## src/rtl/bram_burst_reader.sv

```systemverilog
// -----------------------------------------------------------------------------
// bram_burst_reader
//
// Read-side burst engine for the 64-bit accelerator block RAMs. A start pulse
// with a base byte address and word count makes the engine issue consecutive
// reads on one BRAM port. The words returned by the 1-cycle synchronous read
// path are presented on a valid/ready stream, with m_last on the final word.
// A small credit-counted FIFO absorbs read latency and consumer backpressure.
//
// Ports
//   clk, rst          clock, asynchronous active-high reset
//   start             1-cycle request, only sampled while idle
//   base_addr, len    burst byte address / word count, sampled on start
//   busy, done        burst in progress / 1-cycle completion pulse
//   bram_addr         BRAM port address (holds when no read is issued)
//   bram_ren          read issued this cycle, data on bram_rdata next cycle
//   bram_wen          tied low, this engine never writes
//   bram_rdata        BRAM read data
//   m_valid/m_data/m_last/m_ready   output stream
// -----------------------------------------------------------------------------
module bram_burst_reader #(
    parameter int unsigned ADDR_STEP  = 8,
    parameter int unsigned LEN_W      = 16,
    parameter int unsigned FIFO_DEPTH = 2
) (
    input  logic             clk,
    input  logic             rst,
    input  logic             start,
    input  logic [31:0]      base_addr,
    input  logic [LEN_W-1:0] len,
    output logic             busy,
    output logic             done,
    output logic [31:0]      bram_addr,
    output logic             bram_ren,
    output logic             bram_wen,
    input  logic [63:0]      bram_rdata,
    output logic             m_valid,
    output logic [63:0]      m_data,
    output logic             m_last,
    input  logic             m_ready
);

    localparam int unsigned PTR_W = (FIFO_DEPTH > 1) ? $clog2(FIFO_DEPTH) : 1;
    localparam int unsigned CNT_W = $clog2(FIFO_DEPTH + 1);
    localparam logic [CNT_W:0] DEPTH_C = (CNT_W+1)'(FIFO_DEPTH);

    typedef enum logic [1:0] {
        S_IDLE  = 2'd0,
        S_RUN   = 2'd1,
        S_DRAIN = 2'd2
    } state_t;

    state_t state_q, state_d;

    logic [31:0]      addr_q, addr_d;
    logic [LEN_W-1:0] len_q, len_d;
    logic [LEN_W-1:0] issued_q, issued_d;
    logic [LEN_W-1:0] beat_q, beat_d;      // index of the word at the stream head
    logic             inflight_q, inflight_d;
    logic             done_q, done_d;

    logic [PTR_W-1:0] wr_ptr_q, wr_ptr_d;
    logic [PTR_W-1:0] rd_ptr_q, rd_ptr_d;
    logic [CNT_W-1:0] count_q, count_d;
    logic [63:0]      mem_q [FIFO_DEPTH];

    logic             head_valid;
    logic             pop;
    logic             push;
    logic             pop_fifo;
    logic [CNT_W:0]   occ;
    logic             issue;
    logic             last_issue;
    logic             last_pop;

    function automatic logic [PTR_W-1:0] ptr_inc(input logic [PTR_W-1:0] p);
        return (p == PTR_W'(FIFO_DEPTH - 1)) ? '0 : p + PTR_W'(1);
    endfunction

    // ------------------------------------------------------------------------
    // Stream head and credit logic.
    // The word landing on bram_rdata is exposed straight onto the stream when
    // the FIFO is empty, so the first beat is visible the cycle after its
    // read. If that word is accepted immediately it never enters storage.
    // ------------------------------------------------------------------------
    always_comb begin
        head_valid = (count_q != '0);
        m_valid    = head_valid | inflight_q;
        m_data     = head_valid ? mem_q[rd_ptr_q] : (inflight_q ? bram_rdata : '0);
        m_last     = m_valid && (beat_q == len_q - LEN_W'(1));
        pop        = m_valid & m_ready;
        pop_fifo   = pop & head_valid;
        push       = inflight_q & ~(pop & ~head_valid);
        // Words fetched but not yet consumed after this cycle's pop; a new
        // read is allowed only while that stays below the buffer depth, so a
        // pop in this cycle frees a credit for an issue in this same cycle.
        occ        = {1'b0, count_q} + {{CNT_W{1'b0}}, inflight_q}
                   - {{CNT_W{1'b0}}, pop};
        issue      = (state_q == S_RUN) && (issued_q != len_q) && (occ < DEPTH_C);
        last_issue = issue && ((issued_q + LEN_W'(1)) == len_q);
        last_pop   = pop && m_last;
    end

    // ------------------------------------------------------------------------
    // FSM: state register
    // ------------------------------------------------------------------------
    always_ff @(posedge clk or posedge rst) begin
        if (rst) state_q <= S_IDLE;
        else     state_q <= state_d;
    end

    // ------------------------------------------------------------------------
    // FSM: next state
    // ------------------------------------------------------------------------
    always_comb begin
        state_d = state_q;
        case (state_q)
            S_IDLE:  if (start && (len != '0)) state_d = S_RUN;
            S_RUN:   if (last_issue)           state_d = S_DRAIN;
            // The final beat can only be accepted once its read has landed,
            // so its handshake also means the buffer is now empty.
            S_DRAIN: if (last_pop)             state_d = S_IDLE;
            default:                           state_d = S_IDLE;
        endcase
    end

    // ------------------------------------------------------------------------
    // FSM: outputs
    // ------------------------------------------------------------------------
    always_comb begin
        busy      = (state_q != S_IDLE);
        bram_ren  = issue;
        bram_wen  = 1'b0;
        bram_addr = addr_q;
        done      = done_q;
    end

    // ------------------------------------------------------------------------
    // Datapath next state
    // ------------------------------------------------------------------------
    always_comb begin
        addr_d     = addr_q;
        len_d      = len_q;
        issued_d   = issued_q;
        beat_d     = beat_q;
        inflight_d = issue;
        done_d     = 1'b0;
        wr_ptr_d   = wr_ptr_q;
        rd_ptr_d   = rd_ptr_q;
        count_d    = count_q + CNT_W'(push) - CNT_W'(pop_fifo);

        if ((state_q == S_IDLE) && start) begin
            if (len != '0) begin
                addr_d   = base_addr;
                len_d    = len;
                issued_d = '0;
                beat_d   = '0;
            end else begin
                // Empty burst: acknowledge without touching the BRAM port.
                done_d = 1'b1;
            end
        end

        if (issue) begin
            addr_d   = addr_q + 32'(ADDR_STEP);   // wraps modulo 2^32
            issued_d = issued_q + LEN_W'(1);
        end

        if (pop)                                beat_d   = beat_q + LEN_W'(1);
        if ((state_q == S_DRAIN) && last_pop)   done_d   = 1'b1;
        if (push)                               wr_ptr_d = ptr_inc(wr_ptr_q);
        if (pop_fifo)                           rd_ptr_d = ptr_inc(rd_ptr_q);
    end

    // ------------------------------------------------------------------------
    // Datapath registers
    // ------------------------------------------------------------------------
    always_ff @(posedge clk or posedge rst) begin
        if (rst) begin
            addr_q     <= '0;
            len_q      <= '0;
            issued_q   <= '0;
            beat_q     <= '0;
            inflight_q <= 1'b0;
            done_q     <= 1'b0;
            wr_ptr_q   <= '0;
            rd_ptr_q   <= '0;
            count_q    <= '0;
        end else begin
            addr_q     <= addr_d;
            len_q      <= len_d;
            issued_q   <= issued_d;
            beat_q     <= beat_d;
            inflight_q <= inflight_d;
            done_q     <= done_d;
            wr_ptr_q   <= wr_ptr_d;
            rd_ptr_q   <= rd_ptr_d;
            count_q    <= count_d;
        end
    end

    always_ff @(posedge clk or posedge rst) begin
        if (rst) begin
            for (int i = 0; i < int'(FIFO_DEPTH); i++) mem_q[i] <= '0;
        end else if (push) begin
            mem_q[wr_ptr_q] <= bram_rdata;
        end
    end

    // The credit rule must keep storage from overflowing.
    a_no_overflow: assert property (@(posedge clk) disable iff (rst)
        push |-> (({1'b0, count_q} < DEPTH_C) || pop));

endmodule

```

## config.mk

```make
export PLATFORM = asap7
export DESIGN_NAME = bram_burst_reader
export DESIGN_NICKNAME = d
export VERILOG_FILES = /design/src/rtl/bram_burst_reader.sv
export SDC_FILE = /design/constraint.sdc
export NUM_CORES = 1
export LEC_CHECK = 0
export BUFFER_PORTS_ARGS = -buffer_cell BUFx4_ASAP7_75t_R
export CORE_UTILIZATION = 50
export CORNER = TC
export DETAILED_ROUTE_END_ITERATION = 10
export PLACE_DENSITY_LB_ADDON = 0.05
export SETUP_SLACK_MARGIN = 30.0
export SYNTH_ARGS = -nofsm -noshare
export SYNTH_HDL_FRONTEND = slang
export SYNTH_SLANG_ARGS = --single-unit
export TNS_END_PERCENT = 50
```

## constraint.sdc

```tcl
# times in ps, capacitances in fF
create_clock -name clk -period 1800 [get_ports clk]
set_clock_uncertainty 10 [all_clocks]
set_input_delay 360 -clock clk [delete_from_list [all_inputs] [get_ports clk]]
set_output_delay 360 -clock clk [all_outputs]
set_load 0.5 [all_outputs]
```

**Yosys cells after proc, flatten, opt, wreduce, memory -nomap -nowiden**

Cells that the tools add are included.

- Bits in registers: 216
- Input port bits: 116
- Output and inout bits: 102
- Word-level logic and storage cells: 88

- Add/sub/neg operators: 10
- Magnitude comparators: 4
- Equal/unequal tests: 8
- Muxes and demuxes: 24
- Bitwise logic cells: 9
- Reduce and logical (&&, ||, !) cells: 21

Operators by type and width:

| operator | number |
|---|---|
| $mux W64 | 6 |
| $bwmux W128 | 1 |
| $mux W32 | 3 |
| $demux W64 S1 | 1 |
| $mux W16 | 4 |
| $add A16 B1 Y16 const B | 2 |
| $add A32 B4 Y32 const B | 1 |
| $eq A16 B16 Y1 | 2 |
| $ne A16 B16 Y1 | 1 |
| $reduce_bool A16 Y1 | 1 |
| $sub A16 B1 Y16 const B | 1 |
| $reduce_bool A2 Y1 | 6 |
| $logic_and A1 B1 Y1 | 9 |
| $mux W2 | 3 |
| $ne A2 B2 Y1 const B | 3 |
| $pmux W2 S3 | 1 |
| $reduce_and A2 Y1 | 3 |
| $mux W1 | 5 |
| $and A1 B1 Y1 | 4 |
| $ge A2 B2 Y1 const B | 2 |
| $not A1 Y2 | 2 |
| $add A2 B1 Y3 | 1 |
| $lt A3 B2 Y1 const B | 1 |
| $reduce_and A3 Y1 | 1 |
| other kinds (10) | 12 |

**Logic depth before layout (Yosys ltp)**

Gate-level depths: netlist of the first run.

- Word-level depth: 9
- Gate-level depth with buffers: 10
- Gate-level depth less buffers: 8

**Worst setup path before layout of the first run**

OpenSTA, ideal clock, no wires.

- Kind: input port to output port
- Start point: input m_ready
- End point: output bram_ren
- Arrival time: 544.7 ps
- Required time: 1430.0 ps
- Setup slack: 885.3 ps
- Cell stages on the path: 7
- Buffers on the path: 2
- Cell sequence: BUFx2 OR2x2 AO22x1 AND2x2 OAI21x1 INVx2 BUFx2

- Word-level cells in the longest chain between the ends: 4

RTL lines:

| what | line | source |
|---|---|---|
| start, declared | 40 | `input logic m_ready` |
| $and A1 B1 Y1 | 91 | `pop = m_valid & m_ready;` |
| $sub A3 B1 Y3 | 98 | `- {{CNT_W{1'b0}}, pop};` |
| $lt A3 B2 Y1 | 99 | `issue = (state_q == S_RUN) && (issued_q != len_q) && (occ < DEPTH_C);` |
| $logic_and A1 B1 Y1 | 99 |  |
| end, declared | 34 | `output logic bram_ren,` |

Every way passes these cells.

**Worst setup path after layout of the first run**

Same ends and word-level chain as after synthesis.

==> results of run 1 <==
-- layout by cell type (no fill, tap or decap), types with 20 or more instances in the layout --
master	instances
AND2x2	20
AND3x1	91
AO21x1	261
AO32x1	24
BUFx4	219
BUFx8	30
DFFASRHQNx1	216
INVx1	141
NAND2x1	98
NOR2x1	89
OA21x2	163
OAI21x1	27
OR2x2	24
OR3x1	23
OR4x1	21
TIEHIx1	216
XNOR2x2	22
XOR2x2	27
-- power groups by stage --
stage / combinational [mW] / clock [mW] / sequential, mW
detailed placement: 0.0466 / 0 / 0.106
floorplan: 0.0394 / 0 / 0.104
global route: 0.0494 / 0.123 / 0.104
finish: 0.0467 / 0.117 / 0.104
global placement: 0.0464 / 0 / 0.106
CTS: 0.0467 / 0.118 / 0.104
-- routing by layer --
metal | up-vias | track usage | routed length, um
M7 | - | 0 | 0
M6 | 0 | 0 | 0
M5 | 0 | 0.02444 | 153
M4 | 172 | 0.02526 | 414
M3 | 853 | 0.2272 | 2127
M2 | 7953 | 0.2587 | 1580
M1 | 5336 | - | -
-- stage by stage --
stage,power (mW),area [um2],cells
2_1_floorplan,0.1432,199.1,1635
3_3_place_gp,0.1528,218.6,1898
3_5_place_dp,0.1530,218.6,1898
5_1_grt,0.2771,225.5,1941
6_report,0.2678,225.5,1941
4_1_cts,0.2688,225.0,1940
-- kinds of logic after synthesis --
family / count (synthesis)
compound gates: 504
simple gates: 396
other cells: 2
flops: 216
buf+inv: 251
xor+xnor: 51
-- path summary, 6_finish.rpt --
kind	cells after the start	end	slack [ps]	start
hold / removal	1	bram_addr[24]	56	bram_addr[24]
setup / recovery	7	bram_ren	680	m_ready
setup reg to reg	8	issued_q[13]	1190	len_q[9]
max in group asynchronous	3	mem_q[105]	1318	rst
hold reg to reg	1	bram_addr[24]	56	bram_addr[24]
min in group asynchronous	2	bram_addr[4]	276	rst
-- state kept, by name, summed over array words and instances (netlist names) --
register,flops
beat_q,16
mem_q,128
state_q,2
len_q,16
wr_ptr_q,1
issued_q,16
inflight_q,1
done,1
bram_addr,32
rd_ptr_q,1
count_q,2
-- worst max-delay path, cell delays in order --
cell and delay, ps:
BUFx4 29, OR2x2 25, AO22x1 26, AND2x2 23
OAI21x1 74, INVx2 138, BUFx4 61
-- area by class of cell --
cell class,count,area (um2),share of cell area
clock buffer,41,6.401,0.02839
clock inverter,1,0.07290,0.0003233
inverter,145,6.430,0.02852
multi-input combinational,951,93.43,0.4144
sequential,216,81.88,0.3632
tap,142,4.141,0.01837
tie,217,9.492,0.04210
timing repair buffer,228,23.62,0.1048
==> metrics.cfg, run 1 <==
[drt]
vias = 14310
first_pass_iters = 4
wire_per_inst_um = 2.202
avgViaCountPerCell = 7.375
first_iter_violations = 347
drc = 0
wirelength_um = 4275
final_antenna_net_count = 0

[synth]
yosysMostFrequentCell = AO21x1
ys_warn_count = 1
post_synth_fa_ha_maj_area_fraction = 0
synth-seq-cells = 216
ys_types = 36
synth_common_cells = AO21x1, DFFASRHQNx1, OA21x2
synth-simple-area-share = 0.1889
synth_area_leaders = DFFASRHQNx1, AO21x1, OA21x2
synth_comb_area_leader = compound AO/OA/AOI/OAI gates
synth_compound_area_frac = 0.2604
synthFlopType = DFFASRHQNx1
async_flop_share = 1.000
avgSynthCellArea_um2 = 0.1336
synth_top_area_cell = DFFASRHQNx1
synth_area_um2 = 189.7
synth_xor_area_frac = 0.04328
synth-seq-area-share = 0.4317
yosysTopAreaCellShare = 0.4317
synth_cells = 1420

[power_and_ir_drop]
sw_frac_of_total = 0.3017
cellLeakagePower_nw = 197.9
combPwrFrac = 0.174
p_switching_mw = 0.08080
seqPwrFrac = 0.389
power.density_nw_per_um2 = 1188
pwr-share-clk = 0.436
ir_drop_v = 0.0004568
intPower_mw = 0.1868

[clock_tree]
cts_tree = done
cts_buffers = 27
cts_buffer_depth = 3
worstSkewPairLatency_ps = 102
hold_buffers = 0
htreeDepth = 1
post_cts_resized = 0
clkSinkCount = 216
cts_setup_buffers = 0
cts-root-buf = BUFx4
path_clk_slew_ps = 16

[place]
port_buffers = 216
place_hpwl_um = 2756
gp_congestion = 0.5500
dp_slack_ps = 684.1

[global_route]
grt_pass1_vias = 13130
grt_pass1_wl_um = 6687
grt_max_degree = 151
overflow = 0
grt_usage = 0.1095

[timing]
max_freq_mhz = 892.7
hold_viol = 0
rsz0062_at_grt = false
fin_crit_sh = 0.6223
drv_slew = 0
hold_slack_ps = 55.77
worst_pin_slew_ps = 273.7
layout_setup_ws_ps = 679.8
max-slew-margin-rel = 0.1446
setup_tns_ps = 0
setup_violations = 0
layout_min_cycle_time_ps = 1120

[setup_path]
start_kind = input port
cp.required_ps = 1430
crit_path_end_kind = primary output
critPathArrivalTime_ps = 750
critPathKind = in -> out
crit_fanout = 56

[cells_and_area]
n_fill_cell = 2078
area_delta_synth_final_pct = 18.87
final_core_util = 0.6050
drive_gt1_frac = 0.3013
antenna_cells = 0
fin_nets = 1902

[hold_path]
hold_class = reg -> reg

[outcome]
status = finished, final reports clean

[floorplan]
fp.dieW_um = 21.48
die_area_um2 = 461.2
ios = 218
coreArea_um2 = 372.7
start_util = 0.5090
die_h_um = 21.48
fp-row-count = 71

[run]
maxCapViolations = 0

(Power assumes the default switching activity.)
==> inputs of run 2 (changes only) <==
--- a/config.mk
+++ b/config.mk
@@ -5,6 +5,7 @@
 export SDC_FILE = /design/constraint.sdc
 export NUM_CORES = 1
 export LEC_CHECK = 0
+export ABC_AREA = 1
 export BUFFER_PORTS_ARGS = -buffer_cell BUFx4_ASAP7_75t_R
 export CORE_UTILIZATION = 50
 export CORNER = TC
==> constraint.sdc (replaced) <==
# times in ps, capacitances in fF
create_clock -name clk -period 1110 [get_ports clk]
set_clock_uncertainty 10 [all_clocks]
set_input_delay 222 -clock clk [delete_from_list [all_inputs] [get_ports clk]]
set_output_delay 222 -clock clk [all_outputs]
set_load 0.5 [all_outputs]
==> metrics.cfg, run 2 <==
[cells_and_area]
layout_commonest_cell = AO21x1
largest_register = mem_q
drive_gt1_frac = 0.2411
final_cell_mix = AO21x1, BUFx4, DFFASRHQNx1, TIEHIx1, INVx1
n_fill_cell = 2296
stdcell_area_um2 = 239.7
antenna_cells = 0
regArea_um2 = 81.88
fin_nets = 2007
largest_reg_flops = 128
multi_input_area_um2 = 104.2
area_delta_synth_final_pct = 18.76

[timing]
setup_tns_ps = 0
fin_crit_sh = 0.6654
max-slew-margin-rel = -0.07897
rsz0062_at_grt = false
worst_pin_slew_ps = 345.3
hold_viol = 0
max_freq_mhz = 1354
layout_min_cycle_time_ps = 738.6
drv_slew = 48
setup_violations = 0

[synth]
synth-seq-area-share = 0.4058
synth_xor_area_frac = 0.05332
yosysMostFrequentCell = AO21x1
ys_types = 37
yosysTopAreaCellShare = 0.4058
synth_area_um2 = 201.8
synth_cells = 1521
post_synth_fa_ha_maj_area_fraction = 0
synth_top_area_cell = DFFASRHQNx1
async_flop_share = 1.000
synth_common_cells = AO21x1, DFFASRHQNx1, INVx1
synth-simple-area-share = 0.2552
synth_comb_area_leader = simple AND/OR/NAND/NOR gates
synth-seq-cells = 216
avgSynthCellArea_um2 = 0.1327
ys_warn_count = 1
synth_area_leaders = DFFASRHQNx1, AO21x1, NAND2x1
synthFlopType = DFFASRHQNx1
synth_compound_area_frac = 0.2080

[clock_tree]
cts_setup_buffers = 0
hold_buffers = 0
cts_tree = done
cts_buffer_depth = 3
htreeDepth = 1
worstSkewPairLatency_ps = 102
cts_buffers = 27
path_clk_slew_ps = 16
cts-root-buf = BUFx4
post_cts_resized = 0
clkSinkCount = 216

[place]
gp_congestion = 0.5534
place_area_um2 = 230.5
port_buffers = 216
place_hpwl_um = 2889

[global_route]
overflow = 0
grt_max_degree = 155
grt_usage = 0.1075
grt_pass1_wl_um = 6920
grt_pass1_vias = 13520

[power_and_ir_drop]
ir_drop_v = 0.002435
power.density_nw_per_um2 = 6948
cellLeakagePower_nw = 166.7

[setup_path]
start_kind = flop
path_cells = NAND2x1 > NOR2x2 > NAND2x2 > NOR2x2 > NAND2x1 > NOR2x1 > XNOR2x2 > NAND2x1 > NOR3x1 > AND2x2 > BUFx4
cp_common_cell = NAND2x1
crit_path_end_kind = primary output
critPathArrivalTime_ps = 507
cp.buffers_inverters = 1
crit_fanout = 11
slowest_delay_ps = 91
cp.required_ps = 878
cpMaxStageDelayCell = DFFASRHQNx1
critPathKind = reg -> out
critical_path.top_delay_family = simple AND/OR/NAND/NOR gates

[floorplan]
die_area_um2 = 487.9
die_h_um = 22.09
fp-row-count = 74
coreArea_um2 = 400.3
ios = 218
start_util = 0.5042
fp.dieW_um = 22.09

[drt]
avgViaCountPerCell = 7.113
final_antenna_net_count = 0
wire_per_inst_um = 2.137
drc = 0
wirelength_um = 4403
first_pass_iters = 4
vias = 14650
first_iter_violations = 385

[hold_path]
hold_class = reg -> reg

[run]
maxCapViolations = 0

[outcome]
status = complete, but fails checks
violations = max-slew violations

==> run 2: changes by cell type after synthesis, moves of 26 or more <==
cell,change
NAND2x1,+60
NAND3x1,+26
OA21x2,-93
NOR2x1,+60
AND3x1,+53
==> run 2: path summary, 6_finish.rpt <==
| check | startpoint | to | slack (ps) | cells past startpoint |
|---|---|---|---|---|
| hold / removal | bram_addr[8] | bram_addr[8] | 47 | 1 |
| max in group asynchronous | rst | beat_q[10] | 726 | 4 |
| min in group asynchronous | rst | bram_addr[30] | 139 | 2 |
| hold reg to reg | bram_addr[8] | bram_addr[8] | 47 | 1 |
| setup / recovery | len_q[0] | m_last | 371 | 11 |
| setup reg to reg | count_q[1] | mem_q[7] | 490 | 9 |
==> run 2: final cells by class <==
type / count / area share
multi-input combinational: 1033 / 0.4350
inverter: 170 / 0.03158
clock buffer: 48 / 0.03377
timing repair buffer: 226 / 0.09978
tie: 217 / 0.03961
tap: 148 / 0.01801
sequential: 216 / 0.3417
clock inverter: 2 / 0.0006084
==> run 2: kinds of logic (layout without fill, tap and decap cells) <==
group	after synthesis	after routing
AO/OA/AOI/OAI	421	421
buffers and inverters	270	446
other	2	217
XOR/XNOR	67	67
AND/OR/NAND/NOR	545	545
flip-flops	216	216
==> run 2: metal layers <==
layer | wire length (um) | share of wire | global-route usage
M2 | 1711 | 0.39 | 0.2615
M3 | 2140 | 0.49 | 0.2171
M4 | 408 | 0.093 | 0.02378
M5 | 142 | 0.032 | 0.02397
M6 | 0 | 0 | 0
M7 | 0 | 0 | 0
==> run 2: power breakdown <==
| part | leakage [nW] | total, mW | switching (mW) | internal [mW] |
|---|---|---|---|---|
| clock | 11.2 | 0.226 | 0.0862 | 0.140 |
| sequential | 37.3 | 0.468 | 0.0965 | 0.371 |
| combinational | 118 | 0.971 | 0.472 | 0.499 |
| total | 167 | 1.67 | 0.655 | 1.01 |
==> run 2: per-stage QoR <==
step,hold slack [ps],power (mW),util,worst slack [ps],cells
global route,49.51,1.730,0.5987,344.1,2060
finish,47.19,1.665,0.5987,371.4,2060
global placement,46.71,1.431,0.5759,406.0,2008
CTS,46.88,1.664,0.5965,364.4,2058
detailed placement,47.21,1.437,0.5759,403.6,2008
floorplan,44.77,1.242,-,284.7,1736
==> inputs of run 3 (changes only) <==
==> constraint.sdc (replaced) <==
# times in ps, capacitances in fF
create_clock -name clk -period 766 [get_ports clk]
set_clock_uncertainty 10 [all_clocks]
set_input_delay 153.2 -clock clk [delete_from_list [all_inputs] [get_ports clk]]
set_output_delay 153.2 -clock clk [all_outputs]
set_load 0.5 [all_outputs]
==> metrics.cfg, run 3 (synthesis gave the netlist of run 2 again) <==
[setup_path]
crit_path_end_kind = primary output
slowest_delay_ps = 92
crit_fanout = 11
critPathArrivalTime_ps = 510
ff2ff_setup_slack_ps = 212
start_kind = flop
cp_common_cell = NAND2x1
cp.required_ps = 603
cpMaxStageDelayCell = DFFASRHQNx1
cp.buffers_inverters = 1
path_cells = NAND2x1 > NOR2x2 > NAND2x2 > NOR2x2 > NAND2x1 > NOR2x1 > XNOR2x2 > NAND2x1 > NOR3x1 > AND2x2 > BUFx4
critical_path.top_delay_family = simple AND/OR/NAND/NOR gates
critPathKind = reg -> out

[drt]
wl_m4_um = 387
wirelength_um = 4472
drc = 0
vias = 14840
final_antenna_net_count = 0
m3_length_um = 2260
avgViaCountPerCell = 7.197
first_pass_iters = 4
wirelength_m2_um = 1676
first_iter_violations = 368
wire_per_inst_um = 2.169

[clock_tree]
htreeDepth = 1
cts_buffer_depth = 3
cts_tree = done
cts_setup_buffers = 0
worstSkewPairLatency_ps = 104
cts-root-buf = BUFx4
cts_buffers = 28
clkSinkCount = 216
post_cts_resized = 0
path_clk_slew_ps = 16
hold_buffers = 0

[cells_and_area]
largest_register = mem_q
area_delta_synth_final_pct = 18.37
antenna_cells = 0
layout_commonest_cell = AO21x1
drive_gt1_frac = 0.2419
n_fill_cell = 2219
final_cell_mix = AO21x1, BUFx4, DFFASRHQNx1, TIEHIx1, INVx1
fin_nets = 2010
stdcell_area_um2 = 238.9
largest_reg_flops = 128

[place]
gp_congestion = 0.5645
dp_slack_ps = 172.8
place_area_um2 = 231.0
place_hpwl_um = 2960
port_buffers = 216

[power_and_ir_drop]
cellLeakagePower_nw = 165.1
p_switching_mw = 0.9510
pwr-share-clk = 0.132
sw_frac_of_total = 0.3968
combPwrFrac = 0.586
seqPwrFrac = 0.282
intPower_mw = 1.445
ir_drop_v = 0.003360
power.density_nw_per_um2 = 10030
power_mw = 2.396

[timing]
max-slew-margin-rel = 0.3064
hold_slack_ps = 46.92
hold_viol = 0
fin_crit_sh = 0.8793
rsz0062_at_grt = false
layout_setup_ws_ps = 92.45
layout_min_cycle_time_ps = 673.5
max_freq_mhz = 1485
worst_pin_slew_ps = 222.0
drv_slew = 0
setup_tns_ps = 0
setup_violations = 0

[floorplan]
ios = 218
die_h_um = 22.09
fp-row-count = 74
start_util = 0.5042
fp.dieW_um = 22.09
die_area_um2 = 487.9
coreArea_um2 = 400.3

[global_route]
overflow = 0
grt_pass1_wl_um = 7034
grt_max_degree = 166
grt_pass1_vias = 13880
grt_usage = 0.1094

[hold_path]
hold_class = reg -> reg

[run]
maxCapViolations = 0

[outcome]
status = finished, final reports clean

-- run 3: routing by layer --
layer	part of all wire	GRT usage	up-vias
M4	0.087	0.02426	168
M2	0.37	0.2557	8374
M5	0.032	0.02363	2
M7	0.0011	0.001276	-
M3	0.51	0.2289	771
M1	-	-	5524
M6	0	0	2
-- run 3: cell type report --
type / instances / area, um2 / area share
multi-input combinational: 1033 / 104.2 / 0.4364
sequential: 216 / 81.88 / 0.3428
timing repair buffer: 228 / 23.44 / 0.09814
tie: 217 / 9.492 / 0.03973
clock buffer: 50 / 7.902 / 0.03308
inverter: 170 / 7.596 / 0.03180
tap: 148 / 4.316 / 0.01807
-- run 3: worst reg2reg max path, delay by kind of cell (launching register included) --
kind                   cells  stage delay, ps
XOR/XNOR                   1              43
AND/OR/NAND/NOR            6             313
buffers and inverters      1              74
flip-flops                 1              92
-- run 3: worst paths after layout --
check,from,to,cells after the start
max,len_q[0],m_last,11
min,bram_addr[6],bram_addr[6],1
max reg2reg,len_q[0],bram_addr[11],8
min reg2reg,bram_addr[6],bram_addr[6],1
max in group asynchronous,rst,mem_q[15],3
min in group asynchronous,rst,mem_q[116],2
-- run 3: power by group through the flow --
stage	clock (mW)	sequential, mW	combinational (mW)
detailed placement	0	0.684	1.40
CTS	0.321	0.677	1.41
global placement	0	0.681	1.40
finish	0.317	0.676	1.40
floorplan	0	0.648	1.15
global route	0.334	0.687	1.47
-- run 3: through the flow --
step	instances	util
global route	2062	0.5968
finish	2062	0.5968
floorplan	1736	-
CTS	2062	0.5968
global placement	2012	0.5770
detailed placement	2012	0.5770
